===== src/rtl/regfile_ctrl_pkg.sv =====
// rtl/regfile_ctrl_pkg.sv - shared types and sizes for the register-file write-port controller
package regfile_ctrl_pkg;

    localparam int REG_COUNT  = 32;
    localparam int REG_ADDR_W = 5;
    localparam int XLEN       = 32;

    typedef enum logic {
        S_INIT = 1'b0,
        S_ARB  = 1'b1
    } state_e;

endpackage


===== src/rtl/rr_arbiter.sv =====
// rtl/rr_arbiter.sv - combinational round-robin arbiter, search starts at ptr and wraps
// Ports: req (request vector), ptr (highest-priority index), en (allow any grant),
//        gnt (one-hot grant), idx (granted index), any (a grant was issued)
module rr_arbiter #(
    parameter int NUM_REQ = 3,
    parameter int IDX_W   = (NUM_REQ > 1) ? $clog2(NUM_REQ) : 1
) (
    input  logic [NUM_REQ-1:0] req,
    input  logic [IDX_W-1:0]   ptr,
    input  logic               en,
    output logic [NUM_REQ-1:0] gnt,
    output logic [IDX_W-1:0]   idx,
    output logic               any
);

    int j;

    always_comb begin
        gnt = '0;
        idx = '0;
        any = 1'b0;
        j   = 0;
        for (int k = 0; k < NUM_REQ; k++) begin
            // ptr is always kept below NUM_REQ, so one subtraction is enough to wrap
            j = int'(ptr) + k;
            if (j >= NUM_REQ) begin
                j = j - NUM_REQ;
            end
            if (en && !any && req[j]) begin
                any    = 1'b1;
                gnt[j] = 1'b1;
                idx    = IDX_W'(j);
            end
        end
    end

endmodule


===== src/rtl/regfile_wb_ctrl.sv =====
// rtl/regfile_wb_ctrl.sv - register-file write-port controller with round-robin writeback and zero-clear
// Ports: clk_i, rst_ni (async active-low), clr_i (clear request),
//        req_valid_i/req_ready_o/req_addr_i/req_data_i (per-requester writeback handshake),
//        rd_wren/rd_addr/rd_data (registered register-file write port), busy_o (clear running)
module regfile_wb_ctrl
    import regfile_ctrl_pkg::*;
#(
    parameter int NUM_REQ = 3
) (
    input  logic                                 clk_i,
    input  logic                                 rst_ni,
    input  logic                                 clr_i,
    input  logic [NUM_REQ-1:0]                   req_valid_i,
    output logic [NUM_REQ-1:0]                   req_ready_o,
    input  logic [NUM_REQ-1:0][REG_ADDR_W-1:0]   req_addr_i,
    input  logic [NUM_REQ-1:0][XLEN-1:0]         req_data_i,
    output logic                                 rd_wren,
    output logic [REG_ADDR_W-1:0]                rd_addr,
    output logic [XLEN-1:0]                      rd_data,
    output logic                                 busy_o
);

    localparam int IDX_W = (NUM_REQ > 1) ? $clog2(NUM_REQ) : 1;
    localparam logic [REG_ADDR_W-1:0] LAST_REG = REG_ADDR_W'(REG_COUNT - 1);

    state_e                state_q, state_d;
    logic [REG_ADDR_W-1:0] cnt_q;
    logic [IDX_W-1:0]      ptr_q;
    logic [IDX_W-1:0]      gnt_idx;
    logic                  gnt_any;
    logic                  arb_en;

    // Grants are suppressed while clearing and in the cycle a clear is requested
    assign arb_en = (state_q == S_ARB) && !clr_i;
    assign busy_o = (state_q == S_INIT);

    rr_arbiter #(
        .NUM_REQ (NUM_REQ),
        .IDX_W   (IDX_W)
    ) u_arb (
        .req (req_valid_i),
        .ptr (ptr_q),
        .en  (arb_en),
        .gnt (req_ready_o),
        .idx (gnt_idx),
        .any (gnt_any)
    );

    always_comb begin
        state_d = state_q;
        case (state_q)
            S_INIT: if (cnt_q == LAST_REG) state_d = S_ARB;
            S_ARB:  if (clr_i)             state_d = S_INIT;
            default: state_d = S_INIT;
        endcase
    end

    always_ff @(posedge clk_i or negedge rst_ni) begin
        if (!rst_ni) begin
            state_q <= S_INIT;
        end else begin
            state_q <= state_d;
        end
    end

    always_ff @(posedge clk_i or negedge rst_ni) begin
        if (!rst_ni) begin
            cnt_q   <= '0;
            ptr_q   <= '0;
            rd_wren <= 1'b0;
            rd_addr <= '0;
            rd_data <= '0;
        end else if (state_q == S_INIT) begin
            rd_wren <= 1'b1;
            rd_addr <= cnt_q;
            rd_data <= '0;
            cnt_q   <= (cnt_q == LAST_REG) ? '0 : cnt_q + 1'b1;
        end else if (gnt_any) begin
            // x0 writes are accepted so the requester drains, but never reach the file
            rd_wren <= (req_addr_i[gnt_idx] != '0);
            rd_addr <= req_addr_i[gnt_idx];
            rd_data <= req_data_i[gnt_idx];
            ptr_q   <= (int'(gnt_idx) == NUM_REQ - 1) ? '0 : gnt_idx + 1'b1;
        end else begin
            rd_wren <= 1'b0;
        end
    end

endmodule


===== config.mk =====
export PLATFORM = ihp-sg13g2
export DESIGN_NAME = regfile_wb_ctrl
export DESIGN_NICKNAME = d
export VERILOG_FILES = /design/src/rtl/regfile_ctrl_pkg.sv /design/src/rtl/rr_arbiter.sv /design/src/rtl/regfile_wb_ctrl.sv
export SDC_FILE = /design/constraint.sdc
export NUM_CORES = 1
export LEC_CHECK = 0
export ABC_CLOCK_PERIOD_IN_PS = 3800
export BUFFER_PORTS_ARGS = -buffer_cell sg13g2_buf_2
export CORE_MARGIN = 17
export CORE_UTILIZATION = 38
export CTS_CLUSTER_SIZE = 6
export DETAILED_ROUTE_END_ITERATION = 10
export PLACE_DENSITY_LB_ADDON = 0.15
export SLEW_MARGIN = 15
export SYNTH_ARGS = -nofsm -noshare
export SYNTH_HDL_FRONTEND = slang
export SYNTH_SLANG_ARGS = --single-unit

===== constraint.sdc =====
create_clock -name clk_i -period 3.8 [get_ports clk_i]
set_input_delay 0.95 -clock clk_i [delete_from_list [all_inputs] [get_ports clk_i]]
set_output_delay 0.95 -clock clk_i [all_outputs]
set_load 0.02 [all_outputs]

---- Word level (Yosys, flattened, before mapping) ----
Cells that the tools add are included.
W data, S select, Z words.
operators by class
  reduce and logical (&&, ||, !) cells .... 14
  magnitude comparators ................... 10
  bitwise operators ....................... 3
  eq/ne operators ......................... 3
  add/sub/neg operators ................... 7
  multiplexer cells ....................... 42
operator list
  cell                     count
  $mux W32                 6
  $ge A32 B1 Y1 const B    3
  $lt A32 B4 Y1 const B    3
  $bmux W32 S2             1
  $ge A32 B3 Y1 const B    2
  $sub A32 B3 Y32 const B  2
  $mux W5                  4
  $mux W1                  16
  $bmux W5 S2              1
  $logic_and A1 B1 Y1      9
  $mux W3                  3
  $mux W2                  4
  $bmux W1 S2              3
  $demux W1 S2             3
  $or A3 B3 Y3             2
  $add A5 B1 Y5 const B    1
  $eq A5 B5 Y1 const B     1
  $reduce_bool A5 Y1       1
  $add A2 B1 Y3 const B    1
  $add A2 B2 Y3 const B    1
  $logic_not A1 Y1         3
  $lt A2 B3 Y1 const B     1
  $sub A2 B2 Y3 const B    1
  $add A2 B1 Y2 const B    1
  other kinds (6)          6
word-level totals
  input port bits ......................... 117
  word-level logic and storage cells ...... 85
  register bits after elaboration ......... 46

---- Longest topological paths before layout ----
Gate-level depths: netlist of the first run.
  depth after elaboration ................. 20
  depth in mapped cells ................... 10
  gate-level depth less buffers ........... 8

---- Hierarchy ----
A second synthesis of the first run with hierarchy kept.
second synthesis, totals
  cells, all modules ...................... 263
  area total of the unflattened synthesis .. 4,789.3 sq um
modules (own cells, without submodules)
  module           cells each  area an instance (sq um)  sequential area each (sq um)  times used
  regfile_wb_ctrl  247         4,626.0                   2,253.5                       1
  rr_arbiter       16          163.3                     0.0                           1

---- Worst setup path before layout of the first run ----
OpenSTA, ideal clock, no wires.
  kind .................................... input-to-output
  from .................................... input port req_valid_i[2]
  to ...................................... output port req_ready_o[1]
  buffers on the path ..................... 1
  stages on the path ...................... 5
  setup slack ............................. 1.361 ns
  arrival ................................. 1.489 ns
  required time ........................... 2.850 ns
  cell sequence ........................... and2_2 > o21ai_1 > nand3_1 > buf_8 > inv_8
on the way
  word-level cells in the longest chain between the ends .. 13
  elaborated cells between the ends (all ways) .. 23
  those cells by class .................... 14 x mux; 2 x bitwise; 7 x reduce/logical
RTL lines
  element                                      RTL line               RTL
  start, declared                              regfile_wb_ctrl.sv:13  input logic [NUM_REQ-1:0] req_valid_i,
  $bmux W1 S2                                  rr_arbiter.sv:29       if (en && !any && req[j]) begin
  $mux W1 (not written as such) (2 in series)  rr_arbiter.sv:29
  $logic_and A1 B1 Y1                          rr_arbiter.sv:29
  $mux W1                                      rr_arbiter.sv:29
  $logic_not A1 Y1                             rr_arbiter.sv:29
  $logic_and A1 B1 Y1 (2 in series)            rr_arbiter.sv:29
  $mux W1                                      rr_arbiter.sv:29
  $logic_not A1 Y1                             rr_arbiter.sv:29
  $logic_and A1 B1 Y1 (2 in series)            rr_arbiter.sv:29
  $mux W3 *                                    rr_arbiter.sv:29
  end, declared                                regfile_wb_ctrl.sv:14  output logic [NUM_REQ-1:0] req_ready_o,
Every way passes the cells marked *; elsewhere a longest branch is shown, timed or not. The select of a mux whose other input is x is not followed.

---- Worst setup path after layout of the first run ----
Ends and elaborated chain as after synthesis.

==> results of run 1 <==
## where the power goes
part	internal (uW)	switching, uW	total [uW]
combinational	150	190	340
clock	88.6	104	193
sequential	783	43.3	826
## critical path, cell delays in order
cell and delay (ns):
buf_2 0.07, and2_2 0.09, o21ai_1 0.17, nand3_1 0.29
inv_8 0.07, buf_2 0.11
## kinds of logic (layout without fill, tap and decap cells)
family / Yosys count / after routing / share of synthesized area (%)
flops: 46 / 46 / 43.9
mux: 2 / 2 / 0.707
compound gates: 99 / 99 / 20.7
buf+inv: 34 / 216 / 7.21
simple gates: 130 / 130 / 26.1
xor+xnor: 5 / 5 / 1.41
## per-stage QoR
step / utilization (%) / area [sq um]
3_5_place_dp: 49.8 / 6530
6_report: 50.9 / 6670
3_3_place_gp: 49.8 / 6530
2_1_floorplan: - / 5130
5_1_grt: 50.9 / 6670
4_1_cts: 50.9 / 6670
## final timing paths
kind	startpoint	endpoint	slack [ns]	cells after the start
max	req_valid_i[2]	req_ready_o[1]	1.11	6
min reg2reg	rd_data[6]	rd_data[6]	0.30	2
max reg2reg	ptr_q[1]	rd_data[23]	1.81	10
min	rd_data[6]	rd_data[6]	0.30	2
min in group asynchronous	rst_ni	rd_data[3]	0.96	1
max in group asynchronous	rst_ni	rd_data[6]	2.29	3
## layout by cell type, fill, tap and decap left out, types with 2 or more instances in the layout
cell	synthesis	layout
a221oi_1	5	5
a21oi_1	8	8
mux2_1	2	2
dfrbpq_1	46	46
o21ai_1	47	47
nor2b_1	2	2
nor3_2	26	26
inv_2	2	2
a22oi_1	3	3
nand2b_1	3	3
buf_1	5	33
xnor2_1	4	4
inv_1	11	13
nor2_1	45	45
nand3_1	5	5
and2_1	2	2
buf_4	6	9
buf_2	4	158
nor4_1	2	2
nand2_1	6	6
nor3_1	7	7
a21o_1	36	36
nor2_2	27	27
## per-layer routing
metal,vias up,track usage [%],routed length [um]
Metal1,1490,-,-
Metal5,-,0,0
Metal4,0,0,71
Metal2,1268,20.3,7570
Metal3,24,12.7,5920
## state kept, by name, summed over array words and instances, names as in the netlist
register,flops
rd_wren,1
rd_data,32
cnt_q,5
ptr_q,2
rd_addr,5
state_q,1
## area by class of cell
| type | count | area, sq um | share of cell area (%) |
|---|---|---|---|
| timing repair buffer | 191 | 1670 | 25.1 |
| sequential | 46 | 2250 | 33.8 |
| inverter | 14 | 92.5 | 1.39 |
| clock inverter | 2 | 10.9 | 0.163 |
| clock buffer | 9 | 131 | 1.96 |
| multi-input combinational | 236 | 2510 | 37.6 |
==> flow_metrics.py, run 1 <==
metrics = {
    "synthesis": {
        "synth_commonest_cells": "o21ai_1, dfrbpq_1, nor2_1",
        "post-synth-top-count-cell": "o21ai_1",
        "synth_cell_types": 31,
        "syn_inst": 316,
        "synth_top_cells_by_area": "dfrbpq_1, a21o_1, o21ai_1",
        "yosys_most_used_dff": "dfrbpq_1",
        "synth-seq-area-share_pct": 43.9,
        "yosysTopAreaCell": "dfrbpq_1",
        "ys_warn_count": 1,
        "synthesis.nets": 433,
        "syn_area_sq_mm": 0.00513,
        "synth_area_per_cell_sq_um": 16.2,
        "synth_seq_cells": 46,
        "yosys.area.top_type_share_pct": 43.9,
    },
    "place": {
        "gp_congestion": 0.559,
        "dp_hpwl_mm": 11.4,
        "post-place-ws_ns": 1.04,
        "dp_cells": 487,
        "portBuffers": 158,
    },
    "timing": {
        "min_period_ns": 2.69,
        "worstMarginPinSlew_ns": 0.269,
        "setup_violations": 0,
        "max_slew_margin_pct": 89.3,
        "fmax_mhz": 372,
        "hold_viol": 0,
        "finClkSkew_ns": 0.00491,
        "setup-tns-final_ns": 0,
        "rsz0062_at_grt": "false",
        "finalCritPeriodShare_pct": 70.8,
        "slew_viol_final": 0,
        "whs_ns": 0.295,
        "setup_slack_ns": 1.11,
        "drv_fanout": 0,
    },
    "floorplanning": {
        "fp.dieH_um": 150,
        "placementRows": 30,
        "design.die.area_sq_mm": 0.0226,
        "die_w_um": 150,
        "core-area_sq_mm": 0.0131,
        "io_pins": 159,
        "start_util_pct": 39.1,
        "taps": 0,
    },
    "global_routing": {
        "grt_usage_pct": 8.05,
        "antenna_found_initial": 0,
        "grt_pass1_vias": 3041,
        "grt_pass1_wl_mm": 20.3,
        "grt_overflow": 0,
        "grt_max_degree": 9,
    },
    "clock_network": {
        "clk_pin_slew_ns": 0.04,
        "clock_path_buffers": 2,
        "post-cts-setup-buffers": 0,
        "root_buffer": "buf_4",
        "post_cts_resized": 0,
        "cts_tree": "built",
        "cts_made_buffers": 9,
        "cts_max_level": 3,
        "clkLatencyLatePin_ns": 0.23,
        "hold_buffers": 0,
        "cts_sinks": 46,
    },
    "worst_hold_path": {
        "hp-class": "flop to flop",
    },
    "final_layout": {
        "layout.cells.non_filler": 498,
        "num_antenna_cells": 0,
        "syn2layout_area_growth_pct": 29.9,
        "nets": 615,
        "drive_above_1_share_pct": 45.2,
        "fillers": 812,
    },
    "pwr": {
        "powerDensity_mw_per_mm2": 204,
        "peakVddDrop_uv": 3300,
        "total_power_uw": 1360,
        "p_leak_uw": 0.433,
    },
    "drt": {
        "drtIter0Drc": 130,
        "antenna_left": 0,
        "wirelength_mm": 13.6,
        "num_vias": 2782,
        "first_pass_iters": 4,
        "routedWlPerCell_um": 27.2,
        "drc": 0,
        "via_per_inst": 5.59,
    },
    "worst_setup_path": {
        "critical_path_required_ns": 2.85,
        "critical_path.max_fanout": 7,
        "arrival_ns": 1.74,
        "path_class": "input pin to output pin",
        "cp-start-kind": "input pin",
        "cp-end-kind": "output pin",
    },
    "job": {
        "maxCapViolations": 0,
    },
    "outcome": {
        "status": "completed",
    },
}
No activity file was read; power rests on OpenSTA's default activity.
==> run 2, diff against run 1 <==
Settings changed: ABC_AREA from default to 1, ABC_CLOCK_PERIOD_IN_PS 3800 to 2800.
Clock period 3.8 ns to 2.8 ns, I/O delays scaled along.
==> run 2 against run 1 <==
  * Via count increased by 4.5%
  * Hold slack lost 0.011 ns
  * Combinational power rose by 95%
  * Global-route usage up 0.63 points
  * First-iteration DRC count grew 25%
==> flow_metrics.py, run 2 <==
metrics = {
    "synthesis": {
        "synth-seq-area-share_pct": 45.8,
        "synth_area_per_cell_sq_um": 13.6,
        "syn_inst": 362,
        "synthesis.nets": 479,
        "synth_commonest_cells": "nand2_1, o21ai_1, nor2_1",
        "syn_area_sq_mm": 0.00492,
        "post-synth-top-count-cell": "nand2_1",
        "synth_top_cells_by_area": "dfrbpq_1, o21ai_1, nand2_1",
        "synth_seq_cells": 46,
        "yosys.area.top_type_share_pct": 45.8,
        "ys_warn_count": 1,
        "yosysTopAreaCell": "dfrbpq_1",
        "synth_cell_types": 25,
        "yosys_most_used_dff": "dfrbpq_1",
    },
    "pwr": {
        "p_sw_share_pct": 28.7,
        "p_switching_uw": 604,
        "clockPowerShare_pct": 12.5,
        "power.internal_uw": 1500,
        "pwr-share-comb_pct": 31.5,
        "peakVddDrop_uv": 3810,
        "seq_power_share_pct": 56.0,
        "p_leak_uw": 0.389,
        "powerDensity_mw_per_mm2": 320,
    },
    "worst_setup_path": {
        "path_class": "input pin to output pin",
        "crit_path_cell_trace": "buf_2, nor2_2, inv_1, a21oi_2, nand2_2, nand3_1, nand2_1, nor2_2, nand2_2, nor2_1, buf_2",
        "r2r_cells": 14,
        "cp_slowest_cell": "nor2_2",
        "cp-end-kind": "output pin",
        "cp-start-kind": "input pin",
        "rrSetupSlack_ns": 0.75,
        "critPathMaxStageDelay_ns": 0.16,
        "crit_start": "clr_i",
        "rr_startpoint": "ptr_q[1]",
        "arrival_ns": 1.78,
        "critical_path_required_ns": 2.10,
        "cp-endpoint": "req_ready_o[0]",
        "critical_path.max_fanout": 8,
        "r2r-end": "rd_data[20]",
    },
    "place": {
        "dp_hpwl_mm": 11.9,
        "portBuffers": 158,
        "placed_area_sq_mm": 0.00645,
        "gp_congestion": 0.597,
    },
    "timing": {
        "finalCritPeriodShare_pct": 88.7,
        "drv_fanout": 0,
        "setup-tns-final_ns": 0,
        "hold_viol": 0,
        "finClkSkew_ns": 0.0109,
        "slew_viol_final": 0,
        "min_period_ns": 2.48,
        "worstMarginPinSlew_ns": 0.297,
        "setup_violations": 0,
        "fmax_mhz": 403,
        "rsz0062_at_grt": "false",
        "max_slew_margin_pct": 88.1,
    },
    "clock_network": {
        "cts_tree": "built",
        "clk_pin_slew_ns": 0.04,
        "clock_path_buffers": 2,
        "root_buffer": "buf_4",
        "hold_buffers": 0,
        "post-cts-setup-buffers": 0,
        "post_cts_resized": 0,
        "clkLatencyLatePin_ns": 0.23,
        "cts_made_buffers": 9,
        "cts_max_level": 3,
        "cts_sinks": 46,
    },
    "final_layout": {
        "drive_above_1_share_pct": 33.0,
        "syn2layout_area_growth_pct": 34.0,
        "regMostFlops": "rd_data",
        "top_regs": "rd_data: 32 flops, cnt_q: 5 flops, rd_addr: 5 flops",
        "fillers": 785,
        "final_common_cell": "buf_2",
        "num_antenna_cells": 0,
        "nets": 666,
        "design_area_sq_mm": 0.00659,
        "final_cell_mix": "buf_2, nand2_1, o21ai_1, nor2_1, dfrbpq_1",
        "largest_reg_flops": 32,
    },
    "global_routing": {
        "grt_overflow": 0,
        "metal3_usage_pct": 13.4,
        "grt_usage_pct": 8.67,
        "antenna_found_initial": 0,
        "grt_pass1_vias": 3054,
        "top_usage_layer": "Metal2",
        "grt_max_degree": 9,
        "grt_pass1_wl_mm": 21.0,
        "grt_use_metal4_pct": 0,
        "use_metal2_pct": 22.4,
    },
    "floorplanning": {
        "die_w_um": 148,
        "core-area_sq_mm": 0.0124,
        "fp.dieH_um": 148,
        "start_util_pct": 39.6,
        "taps": 0,
        "placementRows": 29,
        "design.die.area_sq_mm": 0.0218,
        "io_pins": 159,
    },
    "drt": {
        "first_pass_iters": 4,
        "drtIter0Drc": 163,
        "antenna_left": 0,
        "num_vias": 2906,
        "via_per_inst": 5.29,
        "drc": 0,
        "wirelength_mm": 14.1,
        "routedWlPerCell_um": 25.7,
    },
    "job": {
        "maxCapViolations": 0,
    },
    "worst_hold_path": {
        "hp-class": "flop to flop",
    },
    "outcome": {
        "status": "completed",
    },
}
## run 2: worst min-delay path by stage
stage              from       end  cells past startpoint
2_1_floorplan  cnt_q[0]  cnt_q[0]                      1
3_5_place_dp   cnt_q[0]  cnt_q[0]                      1
4_1_cts        cnt_q[0]  cnt_q[0]                      1
5_1_grt        cnt_q[0]  cnt_q[0]                      1
6_report       cnt_q[0]  cnt_q[0]                      1
3_3_place_gp   cnt_q[0]  cnt_q[0]                      1
## run 2: cells by family (layout without fill, tap and decap cells)
kind of cell / count (synthesis) / after routing / share of synthesized area, %
simple gates: 192 / 192 / 31.8
compound gates: 75 / 75 / 14.3
flops: 46 / 46 / 45.8
buf+inv: 43 / 230 / 6.31
xor+xnor: 6 / 6 / 1.77
## run 2: critical path: cells and delay by family
family	cells	cell delay [ns]
buf+inv	3	0.26
compound gates	1	0.10
simple gates	7	0.73
## run 2: final cells by class
class	instances	area, sq um	share of cell area, %
clock inverter	2	10.9	0.165
timing repair buffer	192	1680	25.5
inverter	27	158	2.39
sequential	46	2250	34.2
clock buffer	9	131	1.98
multi-input combinational	273	2360	35.8
## run 2: power by group through the flow
stage	combinational [uW]	clock [uW]	sequential (uW)
finish	663	264	1180
global route	740	298	1190
CTS	672	271	1180
detailed placement	670	0	1190
global placement	663	0	1190
floorplan	354	0	1240
## run 2: metrics by stage
step	worst slack, ns	power [uW]	hold WS, ns	util [%]	instances
final	0.317	2110	0.284	53.1	549
after global placement	0.394	1850	0.271	51.9	538
after floorplan	0.538	1590	0.261	-	362
after CTS	0.308	2120	0.291	53.1	549
after detailed placement	0.309	1860	0.279	51.9	538
after global routing	0.166	2230	0.306	53.1	549
## run 2: per-layer routing
metal / vias to the layer above / wire length [um]
Metal3: 41 / 6110
Metal1: 1583 / -
Metal2: 1282 / 7700
Metal5: - / 0
Metal4: 0 / 281
==> run 3, diff against run 2 <==
Settings changed: RECOVER_POWER from default to 50.
==> run 3 against run 2 <==
  * Register-to-register slack worse by 0.02 ns
  * Non-clock buffer count stayed put
  * Global-route usage stayed put
  * Design area is 0.72% lower
  * Largest power group unchanged
==> flow_metrics.py, run 3 (same netlist as run 2, synthesis figures left out) <==
metrics = {
    "outcome": {
        "status": "completed",
    },
    "final_layout": {
        "final_common_cell": "buf_2",
        "syn2layout_area_growth_pct": 33.0,
        "largest_reg_flops": 32,
        "layout.cells.non_filler": 549,
        "nets": 666,
        "final_cell_mix": "buf_2, nand2_1, buf_1, o21ai_1, nor2_1",
        "design_area_sq_mm": 0.00654,
        "regMostFlops": "rd_data",
        "num_antenna_cells": 0,
        "top_regs": "rd_data: 32 flops, cnt_q: 5 flops, rd_addr: 5 flops",
        "drive_above_1_share_pct": 28.2,
    },
    "floorplanning": {
        "fp.dieH_um": 148,
        "placementRows": 29,
        "io_pins": 159,
        "die_w_um": 148,
        "start_util_pct": 39.6,
        "core-area_sq_mm": 0.0124,
        "taps": 0,
        "design.die.area_sq_mm": 0.0218,
    },
    "timing": {
        "rsz0062_at_grt": "false",
        "finalCritPeriodShare_pct": 89.0,
        "hold_viol": 0,
        "min_period_ns": 2.49,
        "setup-tns-final_ns": 0,
        "max_slew_margin_pct": 88.2,
        "finClkSkew_ns": 0.0122,
        "fmax_mhz": 401,
        "setup_violations": 0,
        "slew_viol_final": 0,
        "drv_fanout": 0,
        "worstMarginPinSlew_ns": 0.297,
    },
    "global_routing": {
        "grt_max_degree": 9,
        "grt_use_metal4_pct": 0,
        "grt_pass1_vias": 3054,
        "grt_pass1_wl_mm": 21.0,
        "metal3_usage_pct": 13.4,
        "top_usage_layer": "Metal2",
        "grt_overflow": 0,
        "grt_usage_pct": 8.67,
        "use_metal2_pct": 22.4,
        "antenna_found_initial": 0,
    },
    "pwr": {
        "p_leak_uw": 0.388,
        "total_power_uw": 2090,
        "p_switching_uw": 605,
        "clockPowerShare_pct": 12.6,
        "power.internal_uw": 1490,
        "p_sw_share_pct": 28.9,
        "seq_power_share_pct": 56.2,
        "peakVddDrop_uv": 5070,
        "powerDensity_mw_per_mm2": 320,
        "pwr-share-comb_pct": 31.2,
    },
    "place": {
        "portBuffers": 158,
        "dp_cells": 538,
        "dp_hpwl_mm": 11.9,
        "gp_congestion": 0.597,
        "placed_area_sq_mm": 0.00645,
    },
    "worst_hold_path": {
        "hp-class": "flop to flop",
        "hold_depth": 1,
        "holdPathEnd": "cnt_q[0]",
        "hp-start": "cnt_q[0]",
    },
    "drt": {
        "drtIter0Drc": 173,
        "via_per_inst": 5.30,
        "antenna_left": 0,
        "routedWlPerCell_um": 25.7,
        "wirelength_mm": 14.1,
        "drc": 0,
        "num_vias": 2907,
        "first_pass_iters": 4,
    },
    "worst_setup_path": {
        "r2r-end": "rd_data[20]",
        "r2r_cells": 14,
        "critical_path.max_fanout": 8,
        "cp-start-kind": "input pin",
        "arrival_ns": 1.79,
        "critPathMaxStageDelay_ns": 0.16,
        "cp-end-kind": "output pin",
        "path_class": "input pin to output pin",
        "rr_startpoint": "ptr_q[1]",
        "cp_slowest_cell": "nor2_2",
        "crit_path_cell_trace": "buf_2, nor2_2, inv_1, a21oi_2, nand2_2, nand3_1, nand2_1, nor2_2, nand2_2, nor2_1, buf_2",
        "rrSetupSlack_ns": 0.73,
        "critical_path_required_ns": 2.10,
    },
    "clock_network": {
        "hold_buffers": 0,
        "cts_max_level": 3,
        "cts_tree": "built",
        "post_cts_resized": 0,
        "cts_made_buffers": 9,
        "root_buffer": "buf_4",
        "clkLatencyLatePin_ns": 0.23,
        "cts_sinks": 46,
        "post-cts-setup-buffers": 0,
        "clock_path_buffers": 2,
        "clk_pin_slew_ns": 0.04,
    },
    "job": {
        "maxCapViolations": 0,
    },
}
run 3: metal layers:
layer   wire [um]  vias to the layer above
Metal1          -                     1584
Metal2       7830                     1291
Metal3       6120                       32
Metal4        171                        0
Metal5          0                        -
run 3: per-stage QoR:
stage	util, %	setup slack, ns	hold slack, ns
3_3_place_gp	51.9	0.394	0.271
2_1_floorplan	-	0.538	0.261
5_1_grt	52.7	0.166	0.305
4_1_cts	53.1	0.308	0.291
6_report	52.7	0.307	0.285
3_5_place_dp	51.9	0.309	0.279
run 3: worst max-delay path by stage:
stage / start / slack, ns / endpoint / cells past startpoint
after floorplan: clr_i / 0.54 / req_ready_o[0] / 9
after global placement: clr_i / 0.39 / req_ready_o[0] / 11
after detailed placement: clr_i / 0.31 / req_ready_o[0] / 11
after CTS: clr_i / 0.31 / req_ready_o[0] / 11
after global routing: clr_i / 0.17 / req_ready_o[0] / 11
final: clr_i / 0.31 / req_ready_o[0] / 11
run 3: area by class of cell:
cell class                      instances  area, sq um
Clock buffer                            9          131
Clock inverter                          2         10.9
Fill cell                             796         5870
Inverter                               27          158
Multi-Input combinational cell        273         2360
Sequential cell                        46         2250
Timing Repair Buffer                  192         1630
run 3: worst max-delay path: cells and delay by family:
family,cells,cell delay (ns)
compound gates,1,0.11
buf+inv,3,0.26
simple gates,7,0.73
run 3: power by group through the flow:
stage / Clock [uW] / Combinational [uW] / Sequential (uW)
after floorplan: 0 / 354 / 1240
after global placement: 0 / 663 / 1190
after detailed placement: 0 / 670 / 1190
after CTS: 271 / 672 / 1180
after global routing: 298 / 728 / 1190
final: 264 / 652 / 1180
